$ cat src/rtl/load_store_initiator.sv
// Load/store initiator between the MEM stage and a word-organised data memory.
// Formats byte lanes, splits word-crossing accesses into two beats and extends load data.
module load_store_initiator #(
   parameter int DM_ADDRESS = 9,
   parameter int DATA_W     = 32
) (
   input  logic                  clk,
   input  logic                  rst_n,
   input  logic                  req_valid,
   output logic                  req_ready,
   input  logic                  req_write,
   input  logic [2:0]            req_funct3,
   input  logic [DM_ADDRESS-1:0] req_addr,
   input  logic [DATA_W-1:0]     req_wdata,
   output logic                  resp_valid,
   output logic                  resp_err,
   output logic [DATA_W-1:0]     resp_rdata,
   output logic [DM_ADDRESS-1:0] mem_addr,
   output logic                  mem_re,
   output logic [3:0]            mem_wr,
   output logic [DATA_W-1:0]     mem_wdata,
   input  logic [DATA_W-1:0]     mem_rdata
);

   typedef enum logic [2:0] {IDLE, ISSUE1, ISSUE2, CAP, RESP} state_t;

   state_t            state;
   logic              write_q;
   logic [2:0]        funct3_q;
   logic [1:0]        offset_q;
   logic              cross_q;
   logic [3:0]        be_hi_q;
   logic [DATA_W-1:0] wdata_hi_q;
   logic [DATA_W-1:0] word1;

   logic [3:0]        size_mask;
   logic [DATA_W-1:0] lane_mask;
   logic [7:0]        be_shift;
   logic [63:0]       data_shift;
   logic              legal;
   logic [55:0]       window;
   logic [DATA_W-1:0] load_word;
   logic [DATA_W-1:0] load_result;

   // Request-side lane formatting: enables and data are laid out over a two-word span,
   // the upper word being the second beat of a crossing access.
   always_comb begin
      size_mask = 4'b1111;
      case (req_funct3[1:0])
         2'b00:   size_mask = 4'b0001;
         2'b01:   size_mask = 4'b0011;
         default: size_mask = 4'b1111;
      endcase
      lane_mask  = {{8{size_mask[3]}}, {8{size_mask[2]}}, {8{size_mask[1]}}, {8{size_mask[0]}}};
      be_shift   = {4'b0000, size_mask} << req_addr[1:0];
      data_shift = {32'b0, req_wdata & lane_mask} << {req_addr[1:0], 3'b000};
      if (req_write)
         legal = !req_funct3[2] && (req_funct3[1:0] != 2'b11);
      else
         legal = (req_funct3[1:0] != 2'b11) && (req_funct3 != 3'b110);

      // Byte 7 of a two-word window can never be reached, so only seven bytes are kept.
      window = cross_q ? {mem_rdata[23:0], word1} : {24'b0, mem_rdata};
      case (offset_q)
         2'd0:    load_word = window[31:0];
         2'd1:    load_word = window[39:8];
         2'd2:    load_word = window[47:16];
         default: load_word = window[55:24];
      endcase
      case (funct3_q)
         3'b000:  load_result = {{24{load_word[7]}}, load_word[7:0]};
         3'b001:  load_result = {{16{load_word[15]}}, load_word[15:0]};
         3'b100:  load_result = {24'b0, load_word[7:0]};
         3'b101:  load_result = {16'b0, load_word[15:0]};
         default: load_result = load_word;
      endcase
   end

   // Transaction sequencer; every interface output is a register written here.
   always_ff @(posedge clk) begin
      if (!rst_n) begin
         state      <= IDLE;
         req_ready  <= 1'b1;
         resp_valid <= 1'b0;
         resp_err   <= 1'b0;
         resp_rdata <= '0;
         mem_addr   <= '0;
         mem_re     <= 1'b0;
         mem_wr     <= 4'b0000;
         mem_wdata  <= '0;
         write_q    <= 1'b0;
         funct3_q   <= 3'b000;
         offset_q   <= 2'b00;
         cross_q    <= 1'b0;
         be_hi_q    <= 4'b0000;
         wdata_hi_q <= '0;
         word1      <= '0;
      end else begin
         resp_valid <= 1'b0;
         resp_err   <= 1'b0;
         resp_rdata <= '0;
         case (state)
            IDLE: begin
               if (req_valid) begin
                  req_ready  <= 1'b0;
                  write_q    <= req_write;
                  funct3_q   <= req_funct3;
                  offset_q   <= req_addr[1:0];
                  cross_q    <= |be_shift[7:4];
                  be_hi_q    <= be_shift[7:4];
                  wdata_hi_q <= data_shift[63:32];
                  if (!legal) begin
                     state      <= RESP;
                     resp_valid <= 1'b1;
                     resp_err   <= 1'b1;
                  end else begin
                     state     <= ISSUE1;
                     mem_addr  <= {req_addr[DM_ADDRESS-1:2], 2'b00};
                     mem_re    <= !req_write;
                     mem_wr    <= req_write ? be_shift[3:0] : 4'b0000;
                     mem_wdata <= req_write ? data_shift[31:0] : '0;
                  end
               end
            end
            ISSUE1: begin
               if (cross_q) begin
                  state     <= ISSUE2;
                  mem_addr  <= mem_addr + DM_ADDRESS'(4);
                  mem_re    <= !write_q;
                  mem_wr    <= write_q ? be_hi_q : 4'b0000;
                  mem_wdata <= write_q ? wdata_hi_q : '0;
               end else begin
                  mem_re    <= 1'b0;
                  mem_wr    <= 4'b0000;
                  mem_wdata <= '0;
                  if (write_q) begin
                     state      <= RESP;
                     resp_valid <= 1'b1;
                  end else begin
                     state <= CAP;
                  end
               end
            end
            ISSUE2: begin
               mem_re    <= 1'b0;
               mem_wr    <= 4'b0000;
               mem_wdata <= '0;
               word1     <= mem_rdata;
               if (write_q) begin
                  state      <= RESP;
                  resp_valid <= 1'b1;
               end else begin
                  state <= CAP;
               end
            end
            CAP: begin
               state      <= RESP;
               resp_valid <= 1'b1;
               resp_rdata <= load_result;
            end
            RESP: begin
               state     <= IDLE;
               req_ready <= 1'b1;
            end
            default: begin
               state     <= IDLE;
               req_ready <= 1'b1;
            end
         endcase
      end
   end

endmodule

$ cat config.mk
export PLATFORM = asap7
export DESIGN_NAME = load_store_initiator
export DESIGN_NICKNAME = d
export VERILOG_FILES = /design/src/rtl/load_store_initiator.sv
export SDC_FILE = /design/constraint.sdc
export NUM_CORES = 1
export LEC_CHECK = 0
export BUFFER_PORTS_ARGS = -buffer_cell BUFx2_ASAP7_75t_R
export CAP_MARGIN = 10
export CORE_ASPECT_RATIO = 1.4
export CORE_UTILIZATION = 50
export CORNER = BC
export CTS_CLUSTER_SIZE = 8
export DETAILED_ROUTE_END_ITERATION = 8
export PLACE_DENSITY = 0.85
export SYNTH_ARGS = -nofsm -noshare
export SYNTH_HDL_FRONTEND = slang
export SYNTH_SLANG_ARGS = --single-unit
export TNS_END_PERCENT = 1
$ cat constraint.sdc
# times in ps, capacitances in fF
create_clock -name clk -period 215 [get_ports clk]
set_clock_uncertainty 5 [all_clocks]
set_input_delay 32.25 -clock clk [delete_from_list [all_inputs] [get_ports clk]]
set_output_delay 32.25 -clock clk [all_outputs]
set_load 2 [all_outputs]
==> results of run 1 <==
==> worst max-delay path by stage <==
stage,from,to,slack (ps)
after detailed placement,state[1],mem_wdata[24],-0.1
after floorplan,state[1],mem_wdata[23],2
after global routing,cross_q,resp_rdata[23],-3
after global placement,state[1],mem_wdata[28],4
after CTS,cross_q,resp_rdata[28],2
final,cross_q,resp_rdata[23],1
==> power by group <==
group | switching, mW | leakage (nW) | total [mW] | internal (mW)
Combinational | 0.626 | 61.7 | 1.29 | 0.662
Clock | 0.415 | 4.38 | 0.974 | 0.560
Sequential | 0.0739 | 24.1 | 1.32 | 1.25
Total | 1.11 | 90.1 | 3.59 | 2.47
==> state kept, by name, indices dropped and copies added (netlist names), 2 cells and up <==
register	flops
funct3_q	3
be_hi_q	2
mem_wdata	32
mem_addr	7
mem_wr	4
resp_rdata	32
state	3
wdata_hi_q	24
word1	32
offset_q	2
==> cell usage after synthesis <==
| master | number | area [µm²] |
|---|---|---|
| AND2x2 | 68 | 5.95 |
| AND2x4 | 2 | 0.292 |
| AND3x1 | 46 | 4.02 |
| AND3x2 | 1 | 0.102 |
| AND3x4 | 1 | 0.204 |
| AND4x1 | 2 | 0.204 |
| AND5x1 | 1 | 0.117 |
| AO21x1 | 109 | 9.54 |
| AO21x2 | 10 | 1.02 |
| AO221x1 | 31 | 4.52 |
| AO222x2 | 14 | 2.45 |
| AO22x1 | 11 | 1.44 |
| AO32x1 | 55 | 6.42 |
| AO33x2 | 3 | 0.437 |
| AOI211x1 | 1 | 0.175 |
| BUFx12f | 1 | 0.262 |
| BUFx2 | 72 | 5.25 |
| BUFx3 | 3 | 0.262 |
| BUFx4f | 1 | 0.117 |
| BUFx6f | 3 | 0.437 |
| DFFHQNx1 | 147 | 42.9 |
| INVx1 | 120 | 5.25 |
| INVx2 | 1 | 0.0583 |
| INVx5 | 1 | 0.102 |
| NAND2x1 | 68 | 5.95 |
| NOR2x1 | 16 | 1.40 |
| OA211x2 | 74 | 8.63 |
| OA21x2 | 41 | 4.18 |
| OAI21x1 | 3 | 0.350 |
| OR2x2 | 13 | 1.14 |
| OR3x1 | 10 | 0.875 |
| OR4x1 | 1 | 0.102 |
| TIELOx1 | 1 | 0.0437 |
| XOR2x2 | 1 | 0.160 |
==> per-layer routing <==
layer  global-route usage (%)  vias up  share of wire, %
M4                       3.75      142                13
M1                          -     3807                 -
M2                       22.8     5128                28
M6                          0        0                 0
M7                          0        -                 0
M3                       27.9      898                55
M5                       3.69        0               4.8
==> cell usage in the layout (no fill, tap or decap), drive strengths merged <==
cell    instances
AND2           70
AND3           48
AND4            2
AND5            1
AO21          119
AO22           11
AO221          31
AO222          14
AO32           55
AO33            3
AOI211          1
BUF           322
DFFHQN        147
INV           130
NAND2          68
NOR2           16
OA21           41
OA211          74
OAI21           3
OR2            13
OR3            10
OR4             1
TIELO           2
XOR2            1
==> area by class of cell <==
cell class,instances,area [µm²],share of cell area (%)
Multi-Input combinational cell,582,59.7,42.6
Sequential cell,147,42.9,30.6
Timing Repair Buffer,298,23.4,16.7
Inverter,122,5.45,3.89
Clock buffer,24,4.29,3.06
Tap cell,130,3.79,2.70
Clock inverter,7,0.569,0.405
Timing Repair inverter,1,0.0875,0.0624
Tie cell,2,0.0875,0.0624
==> kinds of logic after synthesis <==
kind of cell / Yosys count / synth area share, %
compound gates: 352 / 34.3
simple gates: 229 / 17.8
buf+inv: 202 / 10.3
flops: 147 / 37.5
xor+xnor: 1 / 0.140
other cells: 1 / 0.0383
==> timing repair <==
action,CTS,global route
hold endpoints to repair,64,9
gates resized for setup,0,4
hold buffers,76,9
endpoints found under the setup margin,0,29
setup buffers,0,6
==> worst min-delay path: cells and delay by family <==
family,cells,cell delay (ps)
buffers and inverters,2,26
AOI/OAI and AO/OA,1,22
==> results by group, run 1 <==
Global route
  • GRT Total Usage: 12.1%
  • Global-route congestion overflow total: 0
  • Vias in the first global route: 8785
  • Largest net degree at the start of global routing: 85
  • First-pass GRT wire length: 4.46 mm

Drt
  • # DRC: 0
  • 1st-iter DRT viols: 288
  • M4 routed WL: 384 µm
  • Avg Vias per Cell: 7.60
  • Final wirelength: 2.99 mm
  • Drt wl/cell: 2.28 µm
  • M3 wire length: 1.63 mm
  • WL M2: 829 µm
  • 1st-pass router iterations: 5
  • Final ANT Viol Nets: 0
  • Vias post-DR: 9975

Setup path
  • Flop-to-flop setup slack: 1 ps
  • Max incr delay on CP: 42 ps
  • WP data arrival: 267 ps
  • Worst R2R Path Depth: 8
  • CP required: 269 ps
  • Top delay family on crit path: compound AO/OA/AOI/OAI gates
  • Worst r2r src: cross_q
  • Critical path type: reg2reg
  • Critical Path, Cell by Cell: BUFx6f -> INVx8 -> OR2x2 -> AO33x2 -> OA21x2 -> AO32x1 -> BUFx3 -> AO21x2
  • Crit end category: flop
  • Critical-path maximum fanout: 8
  • Slowest library cell on the worst path: DFFHQNx1
  • CP Depth: 8
  • Worst Path Buf+Inv: 3
  • Worst setup SP type: flop
  • Worst reg2reg path endpoint: resp_rdata[23]

Die
  • Std-Cell Rows: 65
  • Die span in x: 14.8 µm
  • DIE HEIGHT: 19.9 µm
  • Starting density of the core: 51.1%
  • DIE AREA: 294 µm²
  • Core area: 224 µm²
  • Ports: 161

Timing
  • Crit share post-route: 99.3%
  • Setup violators final: 0
  • Slew headroom: 71.8%
  • Fin Hold WS: 2.86 ps
  • Actual slew at the worst max-slew pin: 90.2 ps
  • Fmax: 4680 MHz
  • Final setup margin: 1.45 ps
  • Final Hold Vio Count: 0
  • Fin crit period: 214 ps
  • Final setup TNS: 0 ps
  • Unrepaired setup endpoints after global routing: true
  • Slew Limit Fails: 0

Yosys
  • Synthesized area: 114 µm²
  • Mean post-synth cell area: 0.123 µm²
  • #FFs+latches synth: 147
  • Synth Instances: 932
  • Unique cell type count in the Yosys netlist: 34
  • Seq/Total Area, Yosys: 37.5%
  • Warnings, synthesis: 1

Final layout
  • Final Non-Filler Cells: 1313
  • Layout area overhead: 22.7%
  • Filler instances: 1103
  • Diode count: 0
  • Util after Layout: 62.7%
  • Share of cells above drive strength 1: 47.5%
  • Nets: 1251
  • Post-route cell area: 140 µm²

Placement
  • HPWL after DPL: 2.15 mm
  • Area after DPL: 128 µm²
  • Placed cells: 1188
  • Dpl ws: -0.102 ps
  • Routability congestion estimate: 0.579
  • Number of port buffers: 158

Pwr
  • Static Leak: 90.1 nW
  • Pwr Density: 25600 mW/mm²
  • Overall power: 3.59 mW
  • Peak VDD IR: 6.57 mV

Clocking
  • CTS H-tree lvls: 4
  • Clock Sinks: 147
  • CTS tree: built
  • Total CTS buffers: 17
  • Clock transition at path regs: 12 ps
  • Worst-Skew Late Latency: 63 ps
  • CTS Buffer Depth: 2
  • Root buffer cell: BUFx4

Outcome
  • Status: finished clean

Min path
  • Hold Crit Start: mem_rdata[6]
  • Worst Hold Path Cells: 3
  • Hold EP: word1[6]
  • Worst hold path type: in2reg

Job
  • MaxCap Viol Count: 0
Power figures use the tool's default switching activity.
==> inputs of run 2 (changes only) <==
--- a/config.mk
+++ b/config.mk
@@ -13,6 +13,7 @@
 export CTS_CLUSTER_SIZE = 8
 export DETAILED_ROUTE_END_ITERATION = 8
 export PLACE_DENSITY = 0.85
+export RECOVER_POWER = 25
 export SYNTH_ARGS = -nofsm -noshare
 export SYNTH_HDL_FRONTEND = slang
 export SYNTH_SLANG_ARGS = --single-unit
==> results by group, run 2 (synthesis results as in run 1) <==
Outcome
  • Status: finished clean

Timing
  • Setup violators final: 0 (unchanged)
  • Fin Hold WS: 3.11 ps (+0.249 ps)
  • Actual slew at the worst max-slew pin: 89.0 ps (-1.19 ps)
  • Fmax: 4660 MHz (-0.43%)
  • Fin crit period: 214 ps (+0.913 ps)
  • Slew headroom: 72.2% (+0.37 points)
  • Slew Limit Fails: 0 (unchanged)
  • Crit share post-route: 99.8% (+0.42 points)
  • Unrepaired setup endpoints after global routing: true
  • Final Hold Vio Count: 0 (unchanged)

Drt
  • Final wirelength: 2.99 mm (unchanged)
  • # DRC: 0 (unchanged)
  • 1st-pass router iterations: 4 (-1)
  • Avg Vias per Cell: 7.55 (-0.58%)
  • Drt wl/cell: 2.28 µm (unchanged)
  • Final ANT Viol Nets: 0 (unchanged)
  • 1st-iter DRT viols: 286 (-0.69%)
  • Vias post-DR: 9917 (-0.58%)

Setup path
  • Max incr delay on CP: 42 ps (about the same)
  • Crit end category: flop
  • Critical Path, Cell by Cell: BUFx6f -> INVx8 -> OR2x2 -> AO33x2 -> OA21x2 -> AO32x1 -> BUFx3 -> AO21x2
  • CP required: 269 ps (about the same)
  • Critical path type: reg2reg
  • Flop-to-flop setup slack: 0.5 ps (about the same)
  • Worst R2R Path Depth: 8 (unchanged)
  • Slowest library cell on the worst path: DFFHQNx1
  • Critical path origin: cross_q
  • Worst setup SP type: flop
  • Worst r2r src: cross_q
  • Critical-path maximum fanout: 8 (unchanged)
  • WP data arrival: 268 ps (about the same)

Clocking
  • Clock transition at path regs: 12 ps (about the same)
  • Worst-Skew Late Latency: 63 ps (about the same)
  • CTS Buffer Depth: 2 (unchanged)
  • Root buffer cell: BUFx4
  • Clock Sinks: 147 (unchanged)
  • CTS tree: built
  • Total CTS buffers: 17 (unchanged)
  • CTS H-tree lvls: 4 (unchanged)

Pwr
  • Static Leak: 90.0 nW (-0.19%)
  • Pwr Density: 25600 mW/mm² (about the same)
  • Overall power: 3.58 mW (about the same)
  • Peak VDD IR: 6.57 mV (about the same)

Final layout
  • Most frequent cells in the layout: BUFx2 (249), DFFHQNx1 (146), INVx1 (120), AO21x1 (109), OA211x2 (74)
  • Commonest non-fill, non-tap cell in the layout: BUFx2
  • Diode count: 0 (unchanged)
  • Share of cells above drive strength 1: 47.5% (unchanged)
  • Layout area overhead: 22.6% (about the same)
  • Biggest regs: mem_wdata: 32 flops, resp_rdata: 32 flops, word1: 32 flops
  • Nets: 1251 (unchanged)

Global route
  • First-pass GRT wire length: 4.46 mm (unchanged)
  • GRT Total Usage: 12.1% (unchanged)
  • Largest net degree at the start of global routing: 85 (unchanged)
  • Global-route congestion overflow total: 0 (unchanged)
  • Vias in the first global route: 8785 (unchanged)

Job
  • MaxCap Viol Count: 0 (unchanged)

Die
  • Die span in x: 14.8 µm (unchanged)
  • Starting density of the core: 51.1% (unchanged)
  • Std-Cell Rows: 65 (unchanged)
  • Core area: 224 µm² (unchanged)
  • DIE AREA: 294 µm² (unchanged)
  • Ports: 161 (unchanged)
  • DIE HEIGHT: 19.9 µm (unchanged)

Min path
  • Hold Crit Start: mem_rdata[6]
  • Worst hold path type: in2reg
  • Worst Hold Path Cells: 3 (unchanged)

Placement
  • HPWL after DPL: 2.15 mm (unchanged)
  • Number of port buffers: 158 (unchanged)
  • Routability congestion estimate: 0.579 (unchanged)
## run 2: cell types whose count changed in the layout (fill, tap and decap cells not counted)
cell    before  now
AND2x2      68   69
BUFx3       39   37
AND2x4       2    1
BUFx2      247  249
## run 2: critical path, delay by kind of cell (launching register included)
family,cells,cell delay [ps]
AO/OA/AOI/OAI,4,96
buffers and inverters,3,48
flip-flops,1,42
AND/OR/NAND/NOR,1,17
## run 2: what timing repair did
action / in CTS / in global routing
endpoints found under the setup margin: 0 / 29
hold buffers: 76 / 9
resized for setup: 0 / 4
setup buffers: 0 / 6
endpoints found under the hold margin: 64 / 9
## run 2: routing by layer
layer  vias to the layer above  routed length, µm  part of all wire [%]  GRT usage [%]
M1                        3807                  -                     -              -
M5                           2                136                   4.6           3.69
M3                         882               1640                    55           27.9
M7                           -                  0                     0              0
M6                           0                  0                     0              0
M4                         138                386                    13           3.75
M2                        5088                828                    28           22.8
## run 2: final timing paths
kind,end
min reg2reg,mem_wr[3]
max,resp_rdata[23]
min,word1[6]
max reg2reg,resp_rdata[23]
## run 2: cell type report
cell class                 instances  area (µm²)
fill                            1099        83.5
multi-input combinational        582        59.6
sequential                       147        42.9
timing repair buffer             298        23.4
inverter                         122        5.45
clock buffer                      24        4.29
tap                              130        3.79
clock inverter                     7       0.569
timing repair inverter             1      0.0875
tie                                2      0.0875
## run 2: per-stage QoR
| stage | utilization, % | setup TNS [ps] | area, µm² | setup WS, ps | instances |
|---|---|---|---|---|---|
| 2_1_floorplan | - | 0 | 114 | 1.74 | 933 |
| 3_3_place_gp | 57.4 | 0 | 128 | 3.67 | 1188 |
| 3_5_place_dp | 57.4 | -0.102 | 128 | -0.102 | 1188 |
| 4_1_cts | 62.0 | 0 | 139 | 1.59 | 1295 |
| 5_1_grt | 62.7 | -9.38 | 140 | -2.88 | 1313 |
| 6_report | 62.7 | 0 | 140 | 0.537 | 1313 |
## run 2: where the power goes
part,total (mW),switching [mW],internal (mW)
sequential,1.32,0.0740,1.25
clock,0.974,0.414,0.560
combinational,1.29,0.626,0.660
==> inputs of run 3 (changes only) <==
--- a/config.mk
+++ b/config.mk
@@ -5,6 +5,7 @@
 export SDC_FILE = /design/constraint.sdc
 export NUM_CORES = 1
 export LEC_CHECK = 0
+export ABC_AREA = 1
 export BUFFER_PORTS_ARGS = -buffer_cell BUFx2_ASAP7_75t_R
 export CAP_MARGIN = 10
 export CORE_ASPECT_RATIO = 1.4
@@ -12,7 +13,7 @@
 export CORNER = BC
 export CTS_CLUSTER_SIZE = 8
 export DETAILED_ROUTE_END_ITERATION = 8
-export PLACE_DENSITY = 0.85
+export PLACE_DENSITY = 0.84
 export RECOVER_POWER = 25
 export SYNTH_ARGS = -nofsm -noshare
 export SYNTH_HDL_FRONTEND = slang
==> results by group, run 3 <==
Final layout
  • Nets: 1482 (+18%)
  • Share of cells above drive strength 1: 33.7% (-14 points)
  • Layout area overhead: 21.4%
  • Most frequent cells in the layout: BUFx2 (258), DFFHQNx1 (145), INVx1 (143), NAND2x1 (138), AOI21x1 (126)
  • Util after Layout: 62.0% (-0.62 points)
  • Final Non-Filler Cells: 1557 (+19%)
  • Post-route cell area: 165 µm² (+18%)
  • Diode count: 0 (unchanged)
  • Commonest non-fill, non-tap cell in the layout: BUFx2
  • Biggest regs: mem_wdata: 32 flops, resp_rdata: 32 flops, word1: 32 flops
  • Filler instances: 1310 (+19%)

Setup path
  • Critical path type: reg2reg
  • CP required: 259 ps (-10 ps)
  • Critical-path maximum fanout: 34 (+26)
  • Worst setup SP type: flop
  • Crit end category: flop
  • WP data arrival: 255 ps (-13 ps)

Clocking
  • Clock Sinks: 147 (unchanged)
  • Root buffer cell: BUFx4
  • Clock transition at path regs: 17 ps (+4 ps)
  • Setup Buffers After CTS: 0 (unchanged)
  • Total CTS buffers: 17 (unchanged)
  • Worst-Skew Late Latency: 64 ps (about the same)
  • CTS Buffer Depth: 2 (unchanged)
  • CTS H-tree lvls: 4 (unchanged)
  • CTS tree: built

Drt
  • Final wirelength: 3.30 mm (+11%)
  • Vias post-DR: 10800 (+9.3%)
  • # DRC: 0 (unchanged)
  • Final ANT Viol Nets: 0 (unchanged)
  • 1st-iter DRT viols: 187 (-35%)
  • Drt wl/cell: 2.12 µm (-6.8%)
  • Avg Vias per Cell: 6.96 (-7.8%)
  • 1st-pass router iterations: 4 (unchanged)

Die
  • DIE AREA: 343 µm² (+17%)
  • Core area: 266 µm² (+19%)
  • Starting density of the core: 51.1% (about the same)
  • Ports: 161 (unchanged)
  • Std-Cell Rows: 71 (+9.2%)
  • DIE HEIGHT: 21.5 µm (+8.1%)
  • Die span in x: 15.9 µm (+7.8%)

Yosys
  • Synthesized area: 136 µm² (+19%)
  • Commonest cells in the netlist: DFFHQNx1 (147), INVx1 (144), NAND2x1 (138)
  • Async S/R FF share, synth: 0% (unchanged)
  • Main synth FF type: DFFHQNx1
  • Yosys top cell area share: 31.5% (-6.0 points)
  • Warnings, synthesis: 1 (unchanged)
  • Mean post-synth cell area: 0.119 µm² (-3.4%)
  • Synth Instances: 1147 (+23%)
  • Count leader, synth: DFFHQNx1
  • Area leader, netlist: DFFHQNx1
  • #FFs+latches synth: 147 (unchanged)
  • Seq/Total Area, Yosys: 31.5% (-6.0 points)
  • Unique cell type count in the Yosys netlist: 32 (-5.9%)
  • Top cells by area, synth: DFFHQNx1 (32%), AOI21x1 (11%), NAND2x1 (8.9%)

Global route
  • Largest net degree at the start of global routing: 46 (-46%)
  • First-pass GRT wire length: 5.16 mm (+16%)
  • GRT Total Usage: 11.9% (-0.22 points)
  • Vias in the first global route: 10300 (+17%)
  • Global-route congestion overflow total: 0 (unchanged)

Timing
  • Unrepaired setup endpoints after global routing: false
  • Crit share post-route: 98.1% (-1.7 points)
  • Slew Limit Fails: 0 (unchanged)
  • Fmax: 4740 MHz (+1.7%)
  • Final Hold Vio Count: 0 (unchanged)
  • Fin crit period: 211 ps (-3.64 ps)
  • Actual slew at the worst max-slew pin: 89.6 ps (+0.596 ps)
  • Setup violators final: 0 (unchanged)
  • Final setup TNS: 0 ps (unchanged)
  • Slew headroom: 72.0% (-0.19 points)

Pwr
  • Overall power: 3.82 mW (+6.7%)
  • Peak VDD IR: 8.25 mV (+26%)
  • Static Leak: 100 nW (+11%)
  • Pwr Density: 23200 mW/mm² (-9.4%)

Placement
  • Routability congestion estimate: 0.609 (+5.1%)
  • HPWL after DPL: 2.48 mm (+15%)
  • Area after DPL: 151 µm² (+18%)
  • Number of port buffers: 158 (unchanged)
  • Placed cells: 1425 (+20%)

Job
  • MaxCap Viol Count: 0 (unchanged)

Outcome
  • Status: finished clean

Min path
  • Worst hold path type: in2reg
## run 3: area by class of cell
type / count / area, µm² / share of cell area [%]
multi-input cells: 765 / 79.3 / 48.0
flip-flops and latches: 147 / 42.9 / 26.0
repair buffers: 319 / 25.3 / 15.3
inverters: 150 / 6.75 / 4.09
clock buffers: 21 / 4.59 / 2.78
well taps: 142 / 4.14 / 2.51
clock inverters: 11 / 2.06 / 1.25
tie cells: 2 / 0.0875 / 0.0530
## run 3: cells by family (layout without fill, tap and decap cells)
| family | count (synthesis) | after routing | synth area share [%] |
|---|---|---|---|
| other cells | 1 | 2 | 0.0322 |
| flops | 147 | 147 | 31.5 |
| buf+inv | 234 | 501 | 10.1 |
| compound gates | 421 | 421 | 34.3 |
| xor+xnor | 2 | 2 | 0.236 |
| simple gates | 342 | 342 | 23.8 |
## run 3: layer usage
metal  wire length (µm)  GRT usage, %  share of wire [%]  vias up
M7                    0             0                  0        -
M1                    -             -                  -     4278
M6                    0             0                  0        0
M3                 1870          28.3                 56      679
M2                 1030          22.9                 31     5793
M5                   85          2.59                2.6        0
M4                  321          2.98                9.7       93
## run 3: worst max-delay path, cell delays in order, from the launching register on
cell and delay (ps):
DFFHQNx2 50, BUFx6f 26, BUFx6f 28, NOR2x1 18, AO21x1 19, NAND2x1 9, NAND2x1 10, OAI21x1 10
AOI21x1 10
## run 3: repair_timing
item / in CTS / in global routing
endpoints found under the setup margin: 0 / 3
gates resized for setup: 0 / 1
hold buffers: 99 / 1
hold endpoints to repair: 75 / 1
## run 3: power breakdown
group	internal (mW)	switching, mW	total (mW)
sequential	1.22	0.0775	1.30
clock	0.649	0.494	1.14
combinational	0.555	0.827	1.38
## run 3: path summary, 6_finish.rpt
kind,from,endpoint,slack (ps),cells after the start
max,cross_q,resp_rdata[30],4,8
min,req_wdata[17],mem_wdata[17],2,5
max reg2reg,cross_q,resp_rdata[30],4,8
min reg2reg,word1[5],word1[5],41,2
## run 3: metrics by stage
stage,hold WS (ps),setup slack (ps)
CTS,0.353,4.82
global route,0.0441,0.211
finish,1.71,4.17
global placement,38.9,8.41
floorplan,28.8,21.8
detailed placement,40.3,7.15
